The PDK used here is ASAP7 with modified .lib files: the timing, capacitance and power values were changed, while the .lef, .gds and wire RC files are unchanged. All results below are for the modified .lib, and differ from what the original PDK gives.

<file path="src/rtl/fb_pkg.sv">
// rtl/fb_pkg.sv - shared feedback-loop types, constants and saturating helpers
package fb_pkg;

  // Encoder pulse FSM encoding, shared with the step and speed controllers.
  typedef enum logic [1:0] {
    ST_IDLE = 2'd0,
    ST_HIGH = 2'd1,
    ST_LOW  = 2'd2
  } pulse_state_e;

  localparam logic [23:0] THRESH_DEFAULT = 24'd1048576;
  localparam logic [15:0] VMAX_DEFAULT   = 16'd4000;
  localparam logic [15:0] DEG_PER_TICK   = 16'd1;

  // Add in 17 bits, then clamp to lim, so the sum can never wrap.
  function automatic logic [15:0] sat_add(input logic [15:0] a, input logic [15:0] b,
                                          input logic [15:0] lim);
    logic [16:0] s;
    s = {1'b0, a} + {1'b0, b};
    return (s > {1'b0, lim}) ? lim : s[15:0];
  endfunction

  // Subtract in 17 bits; a borrow means the result would go negative, so floor at 0.
  function automatic logic [15:0] floor_sub(input logic [15:0] a, input logic [15:0] b);
    logic [16:0] d;
    d = {1'b0, a} - {1'b0, b};
    return d[16] ? 16'd0 : d[15:0];
  endfunction

endpackage

</file>
<file path="src/rtl/motor_encoder_emu_if.sv">
// rtl/motor_encoder_emu_if.sv - controller-facing drive inputs and encoder/monitor outputs
interface motor_encoder_emu_if;
  logic        pwm;
  logic        motor_en;
  logic        encoder;
  logic [15:0] tick_count;
  logic [15:0] speed;
  logic        overrun;

  // Controller side: drives the motor, reads back the encoder and debug counters.
  modport master (
    output pwm,
    output motor_en,
    input  encoder,
    input  tick_count,
    input  speed,
    input  overrun
  );

  // Plant side: the emulator itself.
  modport slave (
    input  pwm,
    input  motor_en,
    output encoder,
    output tick_count,
    output speed,
    output overrun
  );
endinterface

</file>
<file path="src/rtl/pulse_shaper.sv">
// rtl/pulse_shaper.sv - turns single-cycle ticks into fixed-width encoder pulses with a pending queue
module pulse_shaper
  import fb_pkg::*;
#(
  parameter logic [15:0] PULSE_W  = 16'd50,
  parameter logic [3:0]  PEND_MAX = 4'd15
) (
  input  logic clk,
  input  logic rst_n,
  input  logic tick,
  output logic encoder,
  output logic overrun
);

  pulse_state_e state_q, state_d;
  logic [15:0]  timer_q, timer_d;
  logic [3:0]   pending_q, pending_d;
  logic         encoder_q, encoder_d;
  logic         overrun_q, overrun_d;
  logic         enter_high;
  logic         want_pulse;

  // A fresh tick counts as work even before it reaches the queue, so an idle
  // shaper fires on the very next cycle.
  assign want_pulse = (pending_q != 4'd0) | tick;

  // Pulse FSM: HIGH and LOW each last exactly PULSE_W cycles (timer counts W-1..0).
  always_comb begin
    state_d    = state_q;
    timer_d    = timer_q;
    encoder_d  = encoder_q;
    enter_high = 1'b0;
    case (state_q)
      ST_IDLE: begin
        if (want_pulse) begin
          state_d    = ST_HIGH;
          timer_d    = PULSE_W - 16'd1;
          encoder_d  = 1'b1;
          enter_high = 1'b1;
        end
      end
      ST_HIGH: begin
        if (timer_q != 16'd0) begin
          timer_d = timer_q - 16'd1;
        end else begin
          state_d   = ST_LOW;
          timer_d   = PULSE_W - 16'd1;
          encoder_d = 1'b0;
        end
      end
      ST_LOW: begin
        if (timer_q != 16'd0) begin
          timer_d = timer_q - 16'd1;
        end else if (want_pulse) begin
          state_d    = ST_HIGH;
          timer_d    = PULSE_W - 16'd1;
          encoder_d  = 1'b1;
          enter_high = 1'b1;
        end else begin
          state_d = ST_IDLE;
        end
      end
      default: begin
        state_d   = ST_IDLE;
        timer_d   = 16'd0;
        encoder_d = 1'b0;
      end
    endcase
  end

  // Pending queue: a tick and a pulse start in the same cycle cancel out; a tick
  // that finds the queue full is lost and latches overrun.
  always_comb begin
    pending_d = pending_q;
    overrun_d = overrun_q;
    if (tick && !enter_high) begin
      if (pending_q == PEND_MAX) begin
        overrun_d = 1'b1;
      end else begin
        pending_d = pending_q + 4'd1;
      end
    end else if (!tick && enter_high) begin
      pending_d = pending_q - 4'd1;
    end
  end

  // State registers; async reset drops the encoder immediately, even mid-pulse.
  always_ff @(posedge clk or negedge rst_n) begin
    if (!rst_n) begin
      state_q   <= ST_IDLE;
      timer_q   <= 16'd0;
      pending_q <= 4'd0;
      encoder_q <= 1'b0;
      overrun_q <= 1'b0;
    end else begin
      state_q   <= state_d;
      timer_q   <= timer_d;
      pending_q <= pending_d;
      encoder_q <= encoder_d;
      overrun_q <= overrun_d;
    end
  end

  assign encoder = encoder_q;
  assign overrun = overrun_q;

endmodule

</file>
<file path="src/rtl/motor_encoder_emu.sv">
// rtl/motor_encoder_emu.sv - first-order motor plant with one-pulse-per-degree encoder output
module motor_encoder_emu
  import fb_pkg::*;
#(
  parameter logic [15:0] ACCEL    = 16'd4,
  parameter logic [15:0] DECEL    = 16'd2,
  parameter logic [15:0] VMAX     = VMAX_DEFAULT,
  parameter logic [23:0] THRESH   = THRESH_DEFAULT,
  parameter logic [15:0] PULSE_W  = 16'd50,
  parameter logic [3:0]  PEND_MAX = 4'd15
) (
  input logic               clk,
  input logic               rst_n,
  motor_encoder_emu_if.slave bus
);

  logic [15:0] speed_q, speed_d;
  logic [23:0] acc_q, acc_d;
  logic [15:0] tick_count_q, tick_count_d;
  logic [24:0] sum;
  logic        tick;
  logic        drive;
  logic        encoder;
  logic        overrun;

  // pwm is taken raw: the controller owns any glitch filtering.
  assign drive = bus.motor_en & bus.pwm;

  // Velocity: ramp up while driven, coast down otherwise, clamped at both ends.
  always_comb begin
    speed_d = drive ? sat_add(speed_q, ACCEL, VMAX) : floor_sub(speed_q, DECEL);
  end

  // Position: integrate speed; each THRESH crossing is one degree. VMAX < THRESH
  // keeps it to at most one crossing per cycle. acc is kept while coasting.
  always_comb begin
    sum          = {1'b0, acc_q} + {9'd0, speed_q};
    tick         = (sum >= {1'b0, THRESH});
    acc_d        = tick ? (sum[23:0] - THRESH) : sum[23:0];
    tick_count_d = tick_count_q + {15'd0, tick};
  end

  // Plant state registers.
  always_ff @(posedge clk or negedge rst_n) begin
    if (!rst_n) begin
      speed_q      <= 16'd0;
      acc_q        <= 24'd0;
      tick_count_q <= 16'd0;
    end else begin
      speed_q      <= speed_d;
      acc_q        <= acc_d;
      tick_count_q <= tick_count_d;
    end
  end

  pulse_shaper #(
    .PULSE_W (PULSE_W),
    .PEND_MAX(PEND_MAX)
  ) u_pulse_shaper (
    .clk    (clk),
    .rst_n  (rst_n),
    .tick   (tick),
    .encoder(encoder),
    .overrun(overrun)
  );

  assign bus.encoder    = encoder;
  assign bus.overrun    = overrun;
  assign bus.speed      = speed_q;
  assign bus.tick_count = tick_count_q;

endmodule

</file>
<file path="src/flat_wrapper.sv">
// flat-port wrapper written by rule: the top's interface ports become plain ports
module motor_encoder_emu_flat import fb_pkg::*;
#(
  parameter logic [15:0] ACCEL    = 16'd4,
  parameter logic [15:0] DECEL    = 16'd2,
  parameter logic [15:0] VMAX     = VMAX_DEFAULT,
  parameter logic [23:0] THRESH   = THRESH_DEFAULT,
  parameter logic [15:0] PULSE_W  = 16'd50,
  parameter logic [3:0]  PEND_MAX = 4'd15
)
  (clk, rst_n, bus_pwm, bus_motor_en, bus_encoder, bus_tick_count, bus_speed, bus_overrun);
  motor_encoder_emu_if bus_i ();
  input logic clk;
  input logic rst_n;
  input wire logic [$bits(bus_i.pwm)-1:0] bus_pwm;
  input wire logic [$bits(bus_i.motor_en)-1:0] bus_motor_en;
  output wire logic [$bits(bus_i.encoder)-1:0] bus_encoder;
  output wire logic [$bits(bus_i.tick_count)-1:0] bus_tick_count;
  output wire logic [$bits(bus_i.speed)-1:0] bus_speed;
  output wire logic [$bits(bus_i.overrun)-1:0] bus_overrun;
  assign bus_i.pwm = bus_pwm;
  assign bus_i.motor_en = bus_motor_en;
  assign bus_encoder = bus_i.encoder;
  assign bus_tick_count = bus_i.tick_count;
  assign bus_speed = bus_i.speed;
  assign bus_overrun = bus_i.overrun;
  motor_encoder_emu #(.ACCEL(ACCEL), .DECEL(DECEL), .VMAX(VMAX), .THRESH(THRESH), .PULSE_W(PULSE_W), .PEND_MAX(PEND_MAX)) u_core (.clk(clk), .rst_n(rst_n), .bus(bus_i));
endmodule
</file>
<file path="config.mk">
export PLATFORM = asap7
export DESIGN_NAME = motor_encoder_emu_flat
export DESIGN_NICKNAME = d
export VERILOG_FILES = /design/src/rtl/fb_pkg.sv /design/src/rtl/motor_encoder_emu_if.sv /design/src/rtl/pulse_shaper.sv /design/src/rtl/motor_encoder_emu.sv /design/src/flat_wrapper.sv
export SDC_FILE = /design/constraint.sdc
export NUM_CORES = 1
export LEC_CHECK = 0
export BC_NLDM_LIB_FILES = /design/modified/asap7sc7p5t_AO_RVT_FF_nldm_211120.lib /design/modified/asap7sc7p5t_INVBUF_RVT_FF_nldm_220122.lib /design/modified/asap7sc7p5t_OA_RVT_FF_nldm_211120.lib /design/modified/asap7sc7p5t_SIMPLE_RVT_FF_nldm_211120.lib /design/modified/asap7sc7p5t_SEQ_RVT_FF_nldm_220123.lib
export BUFFER_PORTS_ARGS = -buffer_cell BUFx3_ASAP7_75t_R
export CORE_MARGIN = 1
export CORE_UTILIZATION = 41
export CORNER = BC
export DETAILED_ROUTE_END_ITERATION = 8
export HOLD_SLACK_MARGIN = 12.0
export PLACE_DENSITY_LB_ADDON = 0.12
export SYNTH_ARGS = -nofsm -noshare
export SYNTH_HDL_FRONTEND = slang
export SYNTH_SLANG_ARGS = --single-unit
</file>
<file path="constraint.sdc">
# times in ps, capacitances in fF
create_clock -name clk -period 740 [get_ports clk]
set_input_delay 74 -clock clk [delete_from_list [all_inputs] [get_ports clk]]
set_output_delay 74 -clock clk [all_outputs]
set_load 10 [all_outputs]
</file>
<file path="asap7_excerpts/config.mk">
# Excerpt of asap7/config.mk
# The design's config.mk overrides what is set with ?=.
export DONT_USE_CELLS          = *x1p*_ASAP7* *xp*_ASAP7*
export DONT_USE_CELLS          += SDF* ICG*
export PLACE_DENSITY ?= 0.60
export MIN_ROUTING_LAYER       ?= M2
export MIN_CLK_ROUTING_LAYER   ?= M4
export MAX_ROUTING_LAYER       ?= M7
</file>
<file path="asap7_excerpts/tech.lef">
# Excerpt of asap7/lef/asap7_tech_1x_201209.lef
LAYER M1
  TYPE ROUTING ;
  DIRECTION VERTICAL ;
  PITCH 0.036 ;
  WIDTH 0.018 ;
END M1
LAYER M2
  TYPE ROUTING ;
  DIRECTION HORIZONTAL ;
  WIDTH 0.018 ;
  PITCH 0.045 0.036 ;
END M2
LAYER M3
  TYPE ROUTING ;
  DIRECTION VERTICAL ;
  PITCH 0.036 ;
  WIDTH 0.018 ;
END M3
LAYER M4
  TYPE ROUTING ;
  DIRECTION HORIZONTAL ;
  PITCH 0.048 ;
  WIDTH 0.024 ;
END M4
LAYER M5
  TYPE ROUTING ;
  DIRECTION VERTICAL ;
  PITCH 0.048 ;
  WIDTH 0.024 ;
END M5
LAYER M6
  TYPE ROUTING ;
  DIRECTION HORIZONTAL ;
  PITCH 0.064 ;
  WIDTH 0.032 ;
END M6
LAYER M7
  TYPE ROUTING ;
  DIRECTION VERTICAL ;
  PITCH 0.064 ;
  WIDTH 0.032 ;
  TYPE ROUTING ;
  DIRECTION VERTICAL ;
END M7
# Excerpt of asap7/lef/asap7sc7p5t_28_R_1x_220121a.lef
SITE asap7sc7p5t
  CLASS CORE ;
  SIZE 0.054 BY 0.270 ;
END asap7sc7p5t
</file>
<file path="asap7_excerpts/setRC.tcl">
# Excerpt of asap7/setRC.tcl
# Resistance in kohm and capacitance in fF, per um of wire. Final timing uses extracted values instead.
set_layer_rc -layer M2 -resistance 4.62311E-02 -capacitance 1.84542E-01
set_layer_rc -layer M3 -resistance 3.63251E-02 -capacitance 1.53955E-01
set_layer_rc -layer M4 -resistance 2.03083E-02 -capacitance 1.89434E-01
set_layer_rc -layer M5 -resistance 1.93005E-02 -capacitance 1.71593E-01
set_layer_rc -layer M6 -resistance 1.18619E-02 -capacitance 1.76146E-01
set_layer_rc -layer M7 -resistance 1.25311E-02 -capacitance 1.47030E-01
set_wire_rc -signal -resistance 3.23151E-02 -capacitance 1.73323E-01
set_wire_rc -clock -resistance 5.13971E-02 -capacitance 1.44549E-01
</file>
<file path="asap7_excerpts/modified/cells.lib">
/* Modified .lib (not the original ASAP7 values) */
/* Excerpt of the modified library that the flow read. It holds, for a selection of cell families,
   the type with the most instances after synthesis of the first run. Some cells of the worst setup
   path after layout of the first run are included. Some of that path's arcs have their delay table,
   with only the index points near the path's slews and loads. Of an arc's conditions, only those
   that set its delay on the path are kept. The other tables are samples, cut to their first index
   points. All files have the units and conditions of the first. Other cells, attributes and tables
   are omitted. */
/* /design/modified/asap7sc7p5t_AO_RVT_FF_nldm_211120.lib (modified) */
library (asap7sc7p5t_AO_RVT_FF_nldm_211120) {
  delay_model : table_lookup;
  capacitive_load_unit (1,ff);
  leakage_power_unit : "1pW";
  time_unit : "1ps";
  voltage_unit : "1V";
  input_threshold_pct_fall : 50;
  input_threshold_pct_rise : 50;
  nom_voltage : 0.77;
  output_threshold_pct_fall : 50;
  output_threshold_pct_rise : 50;
  slew_lower_threshold_pct_fall : 10;
  slew_lower_threshold_pct_rise : 10;
  slew_upper_threshold_pct_fall : 90;
  slew_upper_threshold_pct_rise : 90;
  lu_table_template (delay_template_7x7_x1) {
    variable_1 : input_net_transition;
    variable_2 : total_output_net_capacitance;
  }
  power_lut_template (power_template_7x7_x1) {
    variable_1 : input_transition_time;
    variable_2 : total_output_net_capacitance;
  }
  cell (AO211x2_ASAP7_75t_R) {
    area : 0.23328;
    pin (Y) {
      direction : output;
      function : "(A1 * A2) + (B) + (C)";
      max_capacitance : 92.16;
      timing () {
        related_pin : "A2";
        timing_sense : positive_unate;
        timing_type : combinational;
        cell_fall (delay_template_7x7_x1) {
          index_1 ("10, 20");
          index_2 ("1.44, 2.88, 5.76");
          values ( \
            "19.8775, 22.5834, 27.0858", \
            "21.754, 24.4708, 28.977" \
          );
        }
      }
    }
    pin (A1) {
      direction : input;
      capacitance : 0.729299;
    }
    pin (A2) {
      direction : input;
      capacitance : 0.691079;
    }
    pin (B) {
      direction : input;
      capacitance : 0.659762;
    }
    pin (C) {
      direction : input;
      capacitance : 0.689167;
    }
  }
  cell (AO21x1_ASAP7_75t_R) {
    area : 0.08748;
    leakage_power () {
      value : 93.4972;
    }
    pin (Y) {
      direction : output;
      function : "(A1 * A2) + (B)";
      max_capacitance : 46.08;
      internal_power () {
        related_pin : "B";
        when : "(!A1 * !A2)";
        rise_power (power_template_7x7_x1) {
          index_1 ("5, 10");
          index_2 ("0.72, 1.44, 2.88");
          values ( \
            "0.110861, 0.116076, 0.120599", \
            "0.105538, 0.10983, 0.114511" \
          );
        }
      }
    }
    pin (A1) {
      direction : input;
      capacitance : 0.452606;
    }
    pin (A2) {
      direction : input;
      capacitance : 0.462946;
    }
    pin (B) {
      direction : input;
      capacitance : 0.463158;
    }
  }
}
/* /design/modified/asap7sc7p5t_INVBUF_RVT_FF_nldm_220122.lib (modified) */
library (asap7sc7p5t_INVBUF_RVT_FF_nldm_211120) {
  lu_table_template (delay_template_7x7_x1) {
    variable_1 : input_net_transition;
    variable_2 : total_output_net_capacitance;
  }
  cell (BUFx2_ASAP7_75t_R) {
    area : 0.0729;
    leakage_power () {
      value : 48.708;
    }
    pin (Y) {
      direction : output;
      function : "A";
      max_capacitance : 92.16;
      timing () {
        related_pin : "A";
        timing_sense : positive_unate;
        timing_type : combinational;
        cell_rise (delay_template_7x7_x1) {
          index_1 ("5, 10, 20");
          index_2 ("1.44, 2.88");
          values ( \
            "7.31481, 8.63311", \
            "8.19375, 9.50868", \
            "9.75139, 11.0581" \
          );
        }
      }
    }
    pin (A) {
      direction : input;
      capacitance : 0.634746;
    }
  }
  cell (INVx1_ASAP7_75t_R) {
    area : 0.04374;
    leakage_power () {
      value : 16.9604;
    }
    pin (Y) {
      direction : output;
      function : "!A";
      max_capacitance : 46.08;
      timing () {
        related_pin : "A";
        timing_sense : negative_unate;
        timing_type : combinational;
        cell_rise (delay_template_7x7_x1) {
          index_1 ("5, 10, 20");
          index_2 ("0.72, 1.44");
          values ( \
            "3.50068, 4.83177", \
            "4.49689, 5.96524", \
            "5.90671, 7.85713" \
          );
        }
      }
    }
    pin (A) {
      direction : input;
      capacitance : 0.512787;
    }
  }
}
/* /design/modified/asap7sc7p5t_OA_RVT_FF_nldm_211120.lib (modified) */
library (asap7sc7p5t_OA_RVT_FF_nldm_211120) {
  lu_table_template (delay_template_7x7_x1) {
    variable_1 : input_net_transition;
    variable_2 : total_output_net_capacitance;
  }
  cell (OA211x2_ASAP7_75t_R) {
    area : 0.11664;
    pin (Y) {
      direction : output;
      function : "(A1 * B * C) + (A2 * B * C)";
      max_capacitance : 92.16;
      timing () {
        related_pin : "B";
        timing_sense : positive_unate;
        timing_type : combinational;
        when : "(A1 * A2 * C)";
        cell_fall (delay_template_7x7_x1) {
          index_1 ("20, 40");
          index_2 ("1.44, 2.88");
          values ( \
            "27.254, 29.8457", \
            "33.5181, 36.0807" \
          );
        }
      }
    }
    pin (A1) {
      direction : input;
      capacitance : 0.432933;
    }
    pin (A2) {
      direction : input;
      capacitance : 0.456335;
    }
    pin (B) {
      direction : input;
      capacitance : 0.349614;
    }
    pin (C) {
      direction : input;
      capacitance : 0.357809;
    }
  }
  cell (OA21x2_ASAP7_75t_R) {
    area : 0.10206;
    leakage_power () {
      value : 112.473;
    }
    pin (Y) {
      direction : output;
      function : "(A1 * B) + (A2 * B)";
      max_capacitance : 92.16;
    }
    pin (A1) {
      direction : input;
      capacitance : 0.494686;
    }
    pin (A2) {
      direction : input;
      capacitance : 0.518792;
    }
    pin (B) {
      direction : input;
      capacitance : 0.509057;
    }
  }
}
/* /design/modified/asap7sc7p5t_SIMPLE_RVT_FF_nldm_211120.lib (modified) */
library (asap7sc7p5t_SIMPLE_RVT_FF_nldm_250407) {
  lu_table_template (delay_template_7x7) {
    variable_1 : input_net_transition;
    variable_2 : total_output_net_capacitance;
  }
  power_lut_template (power_template_7x7) {
    variable_1 : input_transition_time;
    variable_2 : total_output_net_capacitance;
  }
  cell (AND2x2_ASAP7_75t_R) {
    area : 0.08748;
    cell_leakage_power : 70.3699;
    leakage_power () {
      value : 70.3699;
    }
    pin (Y) {
      direction : output;
      function : "(A * B)";
      max_capacitance : 92.16;
    }
    pin (A) {
      direction : input;
      capacitance : 0.458077;
    }
    pin (B) {
      direction : input;
      capacitance : 0.467379;
    }
  }
  cell (AND5x2_ASAP7_75t_R) {
    area : 0.2916;
    pin (Y) {
      direction : output;
      function : "(A * B * C * D * E)";
      max_capacitance : 368.64;
      timing () {
        related_pin : "B";
        timing_sense : positive_unate;
        timing_type : combinational;
        cell_rise (delay_template_7x7) {
          index_1 ("10, 20");
          index_2 ("5.76, 11.52, 23.04");
          values ( \
            "31.9945, 40.6975, 56.2493", \
            "33.9907, 42.6953, 58.23" \
          );
        }
      }
    }
    pin (A) {
      direction : input;
      capacitance : 0.88017;
    }
    pin (B) {
      direction : input;
      capacitance : 0.841266;
    }
    pin (C) {
      direction : input;
      capacitance : 0.867016;
    }
    pin (D) {
      direction : input;
      capacitance : 0.840043;
    }
    pin (E) {
      direction : input;
      capacitance : 0.83055;
    }
  }
  cell (MAJx2_ASAP7_75t_R) {
    area : 0.13122;
    cell_leakage_power : 74.1345;
    leakage_power () {
      value : 74.1345;
    }
    pin (Y) {
      direction : output;
      function : "(A * B) + (A * C) + (B * C)";
      max_capacitance : 92.16;
      timing () {
        related_pin : "A";
        timing_sense : positive_unate;
        timing_type : combinational;
        cell_rise (delay_template_7x7) {
          index_1 ("5, 10, 20");
          index_2 ("1.44, 2.88, 5.76");
          values ( \
            "9.88002, 11.4086, 14.0235", \
            "10.7387, 12.2649, 14.8735", \
            "12.4373, 13.959, 16.5615" \
          );
        }
      }
    }
    pin (A) {
      direction : input;
      capacitance : 0.488466;
    }
    pin (B) {
      direction : input;
      capacitance : 0.925518;
    }
    pin (C) {
      direction : input;
      capacitance : 0.797024;
    }
  }
  cell (NAND2x1_ASAP7_75t_R) {
    area : 0.08748;
    cell_leakage_power : 67.9112;
    leakage_power () {
      value : 67.9112;
    }
    pin (Y) {
      direction : output;
      function : "(!A) + (!B)";
      max_capacitance : 46.08;
      timing () {
        related_pin : "A";
        timing_sense : negative_unate;
        timing_type : combinational;
        cell_rise (delay_template_7x7) {
          index_1 ("5, 10, 20");
          index_2 ("0.72, 1.44");
          values ( \
            "4.96316, 6.24461", \
            "6.01215, 7.30125", \
            "7.86835, 9.40218" \
          );
        }
      }
    }
    pin (A) {
      direction : input;
      capacitance : 0.830815;
    }
    pin (B) {
      direction : input;
      capacitance : 0.832023;
    }
  }
  cell (NOR2x1_ASAP7_75t_R) {
    area : 0.08748;
    cell_leakage_power : 33.9459;
    leakage_power () {
      value : 33.9459;
    }
    pin (Y) {
      direction : output;
      function : "(!A * !B)";
      max_capacitance : 46.08;
      timing () {
        related_pin : "A";
        timing_sense : negative_unate;
        timing_type : combinational;
        cell_rise (delay_template_7x7) {
          index_1 ("5, 10, 20");
          index_2 ("0.72, 1.44, 2.88");
          values ( \
            "7.07036, 9.03887, 12.889", \
            "8.34035, 10.3717, 14.2411", \
            "9.97651, 12.3984, 16.6979" \
          );
        }
      }
    }
    pin (A) {
      direction : input;
      capacitance : 1.06765;
    }
    pin (B) {
      direction : input;
      capacitance : 1.08211;
    }
  }
  cell (OR3x1_ASAP7_75t_R) {
    area : 0.08748;
    cell_leakage_power : 40.7718;
    leakage_power () {
      value : 40.7718;
    }
    pin (Y) {
      direction : output;
      function : "(A) + (B) + (C)";
      max_capacitance : 46.08;
      timing () {
        related_pin : "A";
        timing_sense : positive_unate;
        timing_type : combinational;
        cell_rise (delay_template_7x7) {
          index_1 ("5, 10");
          index_2 ("0.72, 1.44, 2.88");
          values ( \
            "6.39074, 7.7223, 10.2181", \
            "7.29101, 8.62426, 11.1249" \
          );
        }
      }
    }
    pin (A) {
      direction : input;
      capacitance : 0.660232;
    }
    pin (B) {
      direction : input;
      capacitance : 0.619319;
    }
    pin (C) {
      direction : input;
      capacitance : 0.652731;
    }
  }
  cell (TIEHIx1_ASAP7_75t_R) {
    area : 0.04374;
    cell_leakage_power : 0.56215;
    leakage_power () {
      value : 0.56215;
    }
    pin (H) {
      direction : output;
      function : "1";
    }
  }
  cell (XOR2x1_ASAP7_75t_R) {
    area : 0.17496;
    pin (Y) {
      direction : output;
      function : "(A * !B) + (!A * B)";
      max_capacitance : 46.08;
      timing () {
        related_pin : "B";
        timing_sense : positive_unate;
        timing_type : combinational;
        when : "!A";
        cell_fall (delay_template_7x7) {
          index_1 ("20, 40");
          index_2 ("1.44, 2.88, 5.76");
          values ( \
            "20.3605, 22.5857, 26.3761", \
            "24.8766, 27.182, 31.0455" \
          );
        }
      }
    }
    pin (A) {
      direction : input;
      capacitance : 1.61543;
    }
    pin (B) {
      direction : input;
      capacitance : 1.61207;
    }
  }
  cell (XOR2x2_ASAP7_75t_R) {
    area : 0.16038;
    cell_leakage_power : 96.2092;
    leakage_power () {
      value : 96.2092;
    }
    pin (Y) {
      direction : output;
      function : "(A * !B) + (!A * B)";
      max_capacitance : 92.16;
      internal_power () {
        related_pin : "B";
        rise_power (power_template_7x7) {
          index_1 ("5, 10");
          index_2 ("1.44, 2.88");
          values ( \
            "0.761366, 0.769318", \
            "0.754157, 0.763715" \
          );
        }
      }
    }
    pin (A) {
      direction : input;
      capacitance : 0.946035;
    }
    pin (B) {
      direction : input;
      capacitance : 1.02765;
    }
  }
}
/* /design/modified/asap7sc7p5t_SEQ_RVT_FF_nldm_220123.lib (modified) */
library (asap7sc7p5t_SEQ_RVT_FF_nldm_220123) {
  lu_table_template (delay_template_7x7) {
    variable_1 : input_net_transition;
    variable_2 : total_output_net_capacitance;
  }
  power_lut_template (passive_power_template_7x1) {
    variable_1 : input_transition_time;
  }
  cell (DFFASRHQNx1_ASAP7_75t_R) {
    area : 0.37908;
    leakage_power () {
      value : 152.537;
    }
    pin (QN) {
      direction : output;
      function : "IQN";
      max_capacitance : 46.08;
      timing () {
        related_pin : "CLK";
        timing_sense : non_unate;
        timing_type : rising_edge;
        cell_fall (delay_template_7x7) {
          index_1 ("10, 20, 40");
          index_2 ("5.76, 11.52");
          values ( \
            "42.8644, 54.3605", \
            "44.9402, 56.4342", \
            "48.0078, 59.5089" \
          );
        }
      }
    }
    pin (CLK) {
      direction : input;
      capacitance : 0.432711;
      internal_power () {
        when : "(!D * !RESETN * !SETN * !QN)";
        rise_power (passive_power_template_7x1) {
          index_1 ("5, 10, 20");
          values ( \
            "0.2007, 0.197796, 0.194983" \
          );
        }
      }
    }
    pin (D) {
      direction : input;
      capacitance : 0.536149;
    }
    pin (RESETN) {
      direction : input;
      capacitance : 0.690502;
    }
    pin (SETN) {
      direction : input;
      capacitance : 1.00144;
    }
    ff (IQN,IQNN) {
      clear : "!SETN";
      clocked_on : "CLK";
      next_state : "!D";
      preset : "!RESETN";
    }
  }
}
</file>
# results with the modified .lib
* After elaboration in Yosys (flattened, before gate mapping)
Cells that the tools add are included.
Storage, ports and cells: register bits after elaboration 80, bits of input ports 4, output and inout bits 34, word-level logic and storage cells 62
Cells by class: $add $sub $neg 8, $lt $le $gt $ge 2, equal/unequal tests 7, mux-type cells 23, bitwise gates (word level) 2, reductions and logical operators 12
Operators by type and width (number):
- two-way mux 16 bit | 6
- one-hot mux 16 bit (3 select lines) | 1
- adder 24 x 16 -> 25 bit | 1
- >= comparator 25 x 21 -> 1 bit, second input constant | 1
- two-way mux 24 bit | 1
- subtractor 24 x 21 -> 24 bit, second input constant | 1
- adder 16 x 3 -> 17 bit, second input constant | 1
- > comparator 17 x 12 -> 1 bit, second input constant | 1
- subtractor 16 x 2 -> 17 bit, second input constant | 1
- adder 16 x 1 -> 16 bit | 1
- nonzero test 16 bit | 1
- subtractor 16 x 1 -> 16 bit, second input constant | 1
- two-way mux 4 bit | 3
- != test 2 bit, second input constant | 4
- two-way mux 1 bit | 6
- two-way mux 2 bit | 3
- one-hot mux 2 bit (3 select lines) | 1
- AND reduction 2 bit | 3
- adder 4 x 1 -> 4 bit, second input constant | 1
- equality test 4 bit, second input constant | 1
- nonzero test 4 bit | 1
- subtractor 4 x 1 -> 4 bit, second input constant | 1
- one-hot mux 1 bit (3 select lines) | 1
- AND reduction 3 bit | 1
- other kinds (9) | 11

* Depth between registers and ports, before layout
Gate-level depths: netlist of the first run.
word-level depth 10, mapped depth 16, depth with buffers taken out 14

* Hierarchy
A second synthesis of the first run with hierarchy kept.
Second synthesis, totals: cell total of the unflattened synthesis 554, area, all modules 78.805 um2
Modules (own cells, without submodules):
- motor_encoder_emu | instances 1, cells an instance 405, area each 57.154 um2, seq. area each 20.470 um2
- pulse_shaper | instances 1, cells an instance 149, area each 21.651 um2, seq. area each 9.098 um2

* Worst setup path after synthesis of the first run
No wires, ideal clock.
path type flip-flop to flip-flop, start register u_core.speed_q[2] (netlist: u_core.bus.speed[2]), end register u_core.u_pulse_shaper.pending_q[2], library setup time 11.2 ps, arrival time 288.8 ps, data required time 728.8 ps, setup slack 439.9 ps, cell stages (with the launch flop) 16, path buffers 1, clock period less this slack 300.1 ps, cells stage by stage DFFASRHQNx1 > INVx1 > FAx1 > MAJx2 > OAI21x1 > AO221x2 > AND3x1 > NOR3x1 > XNOR2x2 > AND5x2 > BUFx3 > OR2x2 > FAx1 > NOR3x1 > OA22x2 > XNOR2x1
On the way: word-level cells in the longest chain between the ends 10, elaborated cells between the ends (all ways) 14, those cells by class add/sub (1); order compare (1); eq/ne (1); mux (4); bitwise (1); reduce/logical (6)
RTL lines:
- start: declaration | RTL line motor_encoder_emu.sv:17 | logic [15:0] speed_q, speed_d;
- start signal: assignment | RTL line motor_encoder_emu.sv:50 | speed_q <= speed_d;
- adder 24 x 16 -> 25 bit (*) | RTL line motor_encoder_emu.sv:37 | sum = {1'b0, acc_q} + {9'd0, speed_q};
- >= comparator 25 x 21 -> 1 bit (*) | RTL line motor_encoder_emu.sv:38 | tick = (sum >= {1'b0, THRESH});
- OR 1 bit | RTL line pulse_shaper.sv:25 | assign want_pulse = (pending_q != 4'd0) | tick;
- two-way mux 1 bit | RTL line pulse_shaper.sv:35, pulse_shaper.sv:54
- two-way mux 1 bit | RTL line pulse_shaper.sv:52 | if (timer_q != 16'd0) begin
- one-hot mux 1 bit (2 select lines) | RTL line pulse_shaper.sv:33 | case (state_q)
- logical NOT 1 bit | RTL line pulse_shaper.sv:76 | if (tick && !enter_high) begin
- logical AND 1 bit | RTL line pulse_shaper.sv:76
- != test 2 bit (no line) / nonzero test 2 bit (equally long branches)
- AND reduction 2 bit (no line)
- end signal: assignment | RTL line pulse_shaper.sv:98 | pending_q <= pending_d;
- end: declaration | RTL line pulse_shaper.sv:17 | logic [3:0] pending_q, pending_d;
Mark *: on every way between the ends. The rest lies on a longest branch, timed or not. A chain may end at the register's enable or synchronous reset.

* Worst setup path after layout of the first run
start register u_core.speed_q[5] (netlist: u_core.bus.speed[5]), end register u_core.u_pulse_shaper.timer_q[7]
On the way: word-level cells in the longest chain between the ends 6
RTL lines:
- adder 24 x 16 -> 25 bit (*) | RTL line motor_encoder_emu.sv:37
- >= comparator 25 x 21 -> 1 bit (*) | RTL line motor_encoder_emu.sv:38
- OR 1 bit (*) | RTL line pulse_shaper.sv:25
- two-way mux 16 bit (*)
- two-way mux 16 bit
- one-hot mux 16 bit (3 select lines) (*)
- end signal: assignment | RTL line pulse_shaper.sv:97 | timer_q <= timer_d;
- end: declaration | RTL line pulse_shaper.sv:16 | logic [15:0] timer_q, timer_d;
Marks and branches as above.

* Cells and area after synthesis of the first run, for the excerpt's cell types
Instances and area:
- DFFASRHQNx1 | number 78, area 29.568 um2
- INVx1 | number 76, area 3.324 um2
- AO21x1 | number 45, area 3.937 um2
- AND2x2 | number 32, area 2.799 um2
- XOR2x2 | number 26, area 4.170 um2
- OR3x1 | number 21, area 1.837 um2
- OA21x2 | number 19, area 1.939 um2
- NOR2x1 | number 18, area 1.575 um2
- NAND2x1 | number 16, area 1.400 um2
- BUFx2 | number 15, area 1.094 um2
- MAJx2 | number 11, area 1.443 um2
- OA211x2 | number 6, area 0.700 um2
- AO211x2 | number 2, area 0.467 um2
- XOR2x1 | number 2, area 0.350 um2
- AND5x2 | number 1, area 0.292 um2
- TIEHIx1 | number 1, area 0.044 um2
- types not in the excerpt (27) | number 162, area 19.493 um2
- all cells | number 531, area 74.431 um2

* Slew, load and delay along the final worst setup path of the first run
Extracted parasitics: loads include the wires, and delays are computed at the effective capacitance, not at the whole load.
Start of the path: path type flip-flop to flip-flop, launch clock arrival 27.1 ps
Arcs:
- DFFASRHQNx1 | pins CLK->QN, edges rise->fall, input wire delay 0.0 ps, input transition 10.6 ps, output load 7.72 fF, arc delay 46.4 ps, output arrival 73.5 ps
- XOR2x1 | pins B->Y, edges fall->fall, input wire delay 1.1 ps, input transition 38.9 ps, output load 2.59 fF, arc delay 26.4 ps, output arrival 101.0 ps
- OA211x2 | pins B->Y, edges fall->fall, input wire delay 0.1 ps, input transition 22.1 ps, output load 1.58 fF, arc delay 28.1 ps, output arrival 129.2 ps
- AO211x2 | pins A2->Y, edges fall->fall, input wire delay 0.2 ps, input transition 10.4 ps, output load 0.55 fF, arc delay 18.3 ps, output arrival 147.7 ps
- AO21x1 | pins A2->Y, edges fall->fall, input wire delay 0.0 ps, input transition 6.0 ps, output load 3.08 fF, arc delay 21.9 ps, output arrival 169.6 ps
- AO21x1 | pins A1->Y, edges fall->fall, input wire delay 0.2 ps, input transition 20.6 ps, output load 2.29 fF, arc delay 25.2 ps, output arrival 195.0 ps
- XOR2x2 | pins B->Y, edges fall->rise, input wire delay 0.2 ps, input transition 16.5 ps, output load 3.10 fF, arc delay 28.4 ps, output arrival 223.6 ps
- AND5x2 | pins B->Y, edges rise->rise, input wire delay 0.2 ps, input transition 13.2 ps, output load 12.61 fF, arc delay 42.1 ps, output arrival 265.9 ps
- AND3x1 | pins A->Y, edges rise->rise, input wire delay 1.2 ps, input transition 45.1 ps, output load 7.53 fF, arc delay 41.3 ps, output arrival 308.4 ps
- AO21x1 | pins B->Y, edges rise->rise, input wire delay 2.1 ps, input transition 49.6 ps, output load 0.47 fF, arc delay 18.4 ps, output arrival 328.9 ps
- AO32x1 | pins B1->Y, edges rise->rise, input wire delay 0.0 ps, input transition 7.6 ps, output load 0.57 fF, arc delay 18.5 ps, output arrival 347.5 ps
End of the path: arrival time 347.5 ps, data required time 755.4 ps, setup slack 407.9 ps

# results with the modified .lib
==> results of run 1 <==
final timing paths:
| path | from | end | slack [ps] |
|---|---|---|---|
| max | u_core.bus.speed[5] | u_core.u_pulse_shaper.timer_q[7] | 408 |
| min | u_core.u_pulse_shaper.overrun | u_core.u_pulse_shaper.overrun | 27 |
| max reg2reg | u_core.bus.speed[5] | u_core.u_pulse_shaper.timer_q[7] | 408 |
| min reg2reg | u_core.u_pulse_shaper.overrun | u_core.u_pulse_shaper.overrun | 27 |
| max in group asynchronous | rst_n | u_core.bus.speed[12] | 651 |
| min in group asynchronous | rst_n | u_core.u_pulse_shaper.timer_q[10] | 58 |
stage by stage:
step	instances	total power [mW]	hold slack (ps)	utilization [%]	area [um^2]
after floorplan	608	0.689	25.5	-	77.8
after global placement	721	0.744	26.8	46.2	82.1
after detailed placement	721	0.750	26.8	46.2	82.1
after CTS	737	0.829	26.9	47.0	83.7
after global routing	737	0.863	28.6	47.0	83.7
final	737	0.823	26.5	47.0	83.7
metal layers:
| metal | track usage [%] | up-vias | share of wire [%] |
|---|---|---|---|
| M3 | 13.8 | 174 | 52 |
| M6 | 0 | 0 | 0 |
| M1 | - | 1904 | - |
| M7 | 0 | - | 0 |
| M5 | 2.46 | 0 | 3.0 |
| M4 | 1.57 | 38 | 4.8 |
| M2 | 14.9 | 2771 | 40 |
critical path, stage by stage, from the launching register on:
cell and delay (ps):
DFFASRHQNx1 46, XOR2x1 26, OA211x2 28, AO211x2 18
AO21x1 22, AO21x1 25, XOR2x2 28, AND5x2 42
AND3x1 41, AO21x1 18, AO32x1 19
cells by family (layout without fill, tap and decap cells):
family | after synthesis | after routing | synth area share [%]
AOI/OAI and AO/OA | 127 | 127 | 18.9
adders and majority gates | 13 | 13 | 2.49
xor gates and xnor gates | 55 | 55 | 12.0
DFF | 78 | 78 | 39.7
other | 2 | 79 | 0.118
buffers and inverters | 98 | 129 | 6.80
and+or+nand+nor | 158 | 158 | 20.0
state kept, by name (all words and copies together) (netlist names):
name / flops
u_core.u_pulse_shaper.timer_q: 16
u_core.bus.speed: 15
u_core.bus.tick_count: 16
u_core.acc_q: 23
u_core.u_pulse_shaper.encoder: 1
u_core.u_pulse_shaper.pending_q: 4
u_core.u_pulse_shaper.state_q: 2
u_core.u_pulse_shaper.overrun: 1
power by group through the flow:
| stage | registers, mW | clock network [mW] | logic [mW] |
|---|---|---|---|
| floorplan | 0.200 | 0 | 0.489 |
| finish | 0.225 | 0.0775 | 0.521 |
| CTS | 0.225 | 0.0797 | 0.524 |
| global placement | 0.225 | 0 | 0.518 |
| detailed placement | 0.226 | 0 | 0.524 |
| global route | 0.231 | 0.0842 | 0.547 |
area by class of cell:
type                       count  area share, %
inverter                      77           4.04
multi-input combinational    353           47.5
clock inverter                 5          0.488
timing repair buffer          36           3.76
tie                           79           4.13
clock buffer                  11           1.38
tap                           98           3.41
sequential                    78           35.3
Yosys cell counts, types with 11 or more instances:
cell type    instances  share of area [%]
OA21x2              19                2.6
OR2x2               14                1.6
AO32x1              12                1.9
XOR2x2              26                5.6
AO21x1              45                5.3
OR3x1               21                2.5
MAJx2               11                1.9
XNOR2x2             21                4.5
BUFx2               15                1.5
OAI21x1             14                2.2
AND2x2              32                3.8
AND4x1              13                1.8
DFFASRHQNx1         78                 40
INVx1               76                4.5
NOR2x1              18                2.1
AND3x1              26                3.1
NAND2x1             16                1.9
==> metrics.csv, run 1 <==
metric;value;unit
status;completed;
critPathKind;flip-flop to flip-flop;
fill_cells;963;
critPathRequiredTime;755;ps
syn-cell-area;74.4;um^2
drt-pass1-iter-count;3;
min_period;332;ps
core;178;um^2
setup_ws;408;ps
via_per_inst;6.63;
m4_length;62;um
diodes;0;
synthCells;531;
grt_max_degree;79;
root_buffer;BUFx4;
die_area;239;um^2
p_clk_share;9.4;%
regArea;29.6;um^2
ys_ff_latch;78;
htreeDepth;3;
holdCritPathClass;flip-flop to flip-flop;
drc;0;
cts_resized;0;
detail_route.wirelength;1.29;mm
synth_area_per_cell;0.140;um^2
row_count;49;
dr_total_vias;4887;
rsz0062_at_grt;no;
maxSlewViolCount;0;
fmaxAchievable;3.01;GHz
cts-buffers-inserted;9;
maxCapViolations;0;
route.m3.wl;668;um
post-place-ws;411;ps
worst-slew-pin-transition;124;ps
cts_tree;done;
setup-tns-final;0;ps
cp-start-kind;flip-flop;
gp_congestion;0.546;
mostFrequentLayoutCells;78 x DFFASRHQNx1, 78 x TIEHIx1, 77 x INVx1;
power.share.sequential;27.3;%
cts_sinks;78;
drt_iter0_markers;68;
path_clk_slew;11;ps
worst_skew_pair.late_latency;27;ps
cp_max_fo;15;
setup_violations;0;
wire_per_inst;1.75;um
grt_pass1_vias;4556;
clockBufferDepth;2;
postCtsSetupBuffers;0;
power_density;9840;nW/um^2
endpoint_kind;flip-flop;
wl_m2;519;um
ios;38;
nets;640;
drtAntennaViolNets;0;
grt_use_total;6.71;%
cp.arrival;348;ps
die_w;15.5;um
area_delta_synth_final;12.4;%
synth_ff_type;DFFASRHQNx1;
drive_above_1_share;30.7;%
multi_input_comb_area;39.7;um^2
die_h;15.5;um
whs_path_depth;1;
skew;2.25;ps
leakage;34.2;nW
p_int;0.416;mW
hold_violations;0;
dpl.hpwl;959;um
initial_core_util;41.8;%
maxSlewHeadroom;61.3;%
p_comb_share;63.3;%
hold_buffers;0;
rr_worst_depth;10;
grt_overflow_total;0;
ys_seq_area_share;39.7;%
yosysWarnings;1;
io_buffers;36;
ir_worst_vdd;1.76;mV
async_flop_share;100;%
ys_types;43;
fin_crit_sh;44.9;%
grt_first_pass_wirelength;2.13;mm
power.switching;0.408;mW
swShare;49.5;%
Power figures use the tool's default switching activity.
==> inputs of run 2 (changes only) <==
- clock period: 740 -> 310 ps (I/O delays scaled with it)
# results with the modified .lib
==> metrics.csv, run 2 (synthesis gave the netlist of run 1 again) <==
metric;value;unit;change
cts_sinks;78;;unchanged
whs;12.6;ps;was 26.5 ps
nets;655;;was 640
cp_max_fo;12;;was 15
leakage;35.0;nW;was 34.2 nW
mostFrequentLayoutCells;78 x DFFASRHQNx1, 78 x TIEHIx1, 77 x INVx1;;unchanged
ir_worst_vdd;4.19;mV;was 1.76 mV
via_per_inst;6.60;;was 6.63
setup_violations;0;;unchanged
maxSlewViolCount;0;;unchanged
stdcell_count;749;;was 737
path_clk_slew;9;ps;was 11 ps
endpoint_kind;flip-flop;;unchanged
use_m3;14.2;%;was 13.8%
gp_congestion;0.539;;was 0.546
clockBufferDepth;2;;unchanged
critPathRequiredTime;326;ps;was 755 ps
wire_per_inst;1.72;um;was 1.75 um
power_density;23400;nW/um^2;was 9840 nW/um^2
min_period;295;ps;was 332 ps
top_usage_layer;M2;;unchanged
power.share.sequential;24.8;%;was 27.3%
maxSlewHeadroom;63.3;%;was 61.3%
drtAntennaViolNets;0;;unchanged
rsz0062_at_grt;no;;unchanged
p_int;1.01;mW;was 0.416 mW
cts-buffers-inserted;9;;unchanged
swShare;48.9;%;was 49.5%
m2_usage;14.5;%;was 14.9%
worst-slew-pin-transition;117;ps;was 124 ps
hold_buffers;0;;unchanged
fill_cells;911;;was 963
cts_tree;done;;unchanged
detail_route.wirelength;1.29;mm;about the same
status;completed;;unchanged
p_comb_share;66.7;%;was 63.3%
fin_crit_sh;95.2;%;was 44.9%
p_clk_share;8.5;%;was 9.4%
grt_use_total;6.73;%;was 6.71%
power.switching;0.969;mW;was 0.408 mW
largest_reg_flops;23;;unchanged
setup-tns-final;0;ps;unchanged
cp.arrival;311;ps;was 348 ps
drive_above_1_share;32.1;%;was 30.7%
drc;0;;unchanged
grt_pass1_vias;4732;;was 4556
area_delta_synth_final;13.8;%;was 12.4%
path_buf_inv;0;;unchanged
grt_max_degree;79;;unchanged
dr_total_vias;4944;;was 4887
ios;38;;unchanged
fmaxAchievable;3.39;GHz;was 3.01 GHz
cp-start-kind;flip-flop;;unchanged
maxCapViolations;0;;unchanged
placed_cells;736;;was 721
grt_first_pass_wirelength;2.15;mm;was 2.13 mm
row_count;49;;unchanged
drt_iter0_markers;73;;was 68
htreeDepth;3;;unchanged
hold_violations;0;;unchanged
skew;1.98;ps;was 2.25 ps
postCtsSetupBuffers;0;;unchanged
dpl.hpwl;975;um;was 959 um
initial_core_util;41.8;%;unchanged
root_buffer;BUFx4;;unchanged
use_m4;1.70;%;was 1.57%
drt-pass1-iter-count;4;;was 3
die_w;15.5;um;unchanged
critPathKind;flip-flop to flip-flop;;unchanged
io_buffers;36;;unchanged
crit_slowest_cell;AND5x2;;was DFFASRHQNx1
die_h;15.5;um;unchanged
top_register;u_core.acc_q;;unchanged
core;178;um^2;unchanged
holdCritPathClass;input port to asynchronous set/reset pin;;was flip-flop to flip-flop
grt_overflow_total;0;;unchanged
cts_resized;0;;unchanged
worst_skew_pair.late_latency;26;ps;was 27 ps
path_cells;XOR2x1 -> OA211x2 -> AO21x2 -> AOI221x1 -> OA31x2 -> XNOR2x1 -> AND5x2 -> AND3x2 -> AO21x1 -> AO32x1;;was XOR2x1 -> OA211x2 -> AO211x2 -> AO21x1 -> AO21x1 -> XOR2x2 -> AND5x2 -> AND3x1 -> AO21x1 -> AO32x1
diodes;0;;unchanged
timing.critical_path.max_delay_family;compound AO/OA/AOI/OAI gates;;unchanged
die_area;239;um^2;unchanged
slowest_delay;39;ps;was 46 ps
[run 2: changes by cell type in the layout (fill, tap and decap cells not counted), sizes merged]
cell / delta
BUF: +15
INV: -3
[run 2: per-layer routing]
| layer | vias to the layer above | routed length [um] |
|---|---|---|
| M4 | 41 | 65 |
| M6 | 0 | 0 |
| M1 | 1929 | - |
| M7 | - | 0 |
| M2 | 2807 | 507 |
| M3 | 167 | 675 |
| M5 | 0 | 38 |
[run 2: per-stage QoR]
| stage | util [%] | power (mW) | setup slack, ps | instance area [um^2] |
|---|---|---|---|---|
| after floorplan | - | 1.64 | 9.94 | 77.8 |
| after global placement | 46.9 | 1.81 | 13.6 | 83.4 |
| after detailed placement | 46.9 | 1.82 | 7.44 | 83.4 |
| after CTS | 47.6 | 2.00 | 6.47 | 84.7 |
| after global routing | 47.6 | 2.08 | 4.93 | 84.7 |
| final | 47.6 | 1.98 | 15.0 | 84.7 |
[run 2: area by class of cell]
class                   instances  area (um^2)  area share [%]
clock inverters                 2        0.131           0.155
flip-flops and latches         78         29.6            34.9
inverters                      77         3.38            3.99
repair buffers                 51         4.46            5.26
tie cells                      79         3.46            4.08
well taps                      98         2.86            3.37
multi-input cells             353         39.7            46.9
clock buffers                  11         1.15            1.36
[run 2: path summary, 6_finish.rpt]
check | depth (start not counted) | endpoint | start | slack (ps)
setup / recovery | 10 | u_core.u_pulse_shaper.timer_q[7] | u_core.acc_q[5] | 15
hold / removal | 1 | u_core.u_pulse_shaper.timer_q[10] | rst_n | 13
setup reg to reg | 10 | u_core.u_pulse_shaper.timer_q[7] | u_core.acc_q[5] | 15
hold reg to reg | 1 | u_core.u_pulse_shaper.overrun | u_core.u_pulse_shaper.overrun | 27
max in group asynchronous | 1 | u_core.acc_q[11] | rst_n | 265
min in group clk | 3 | u_core.bus.speed[11] | bus_pwm | 25
[run 2: power groups by stage]
stage                     sequential [mW]  combinational (mW)  clock (mW)
after floorplan                     0.477                1.17           0
after global placement              0.493                1.32           0
after detailed placement            0.496                1.33           0
after CTS                           0.493                1.33       0.174
after global routing                0.505                1.39       0.183
final                               0.492                1.32       0.168
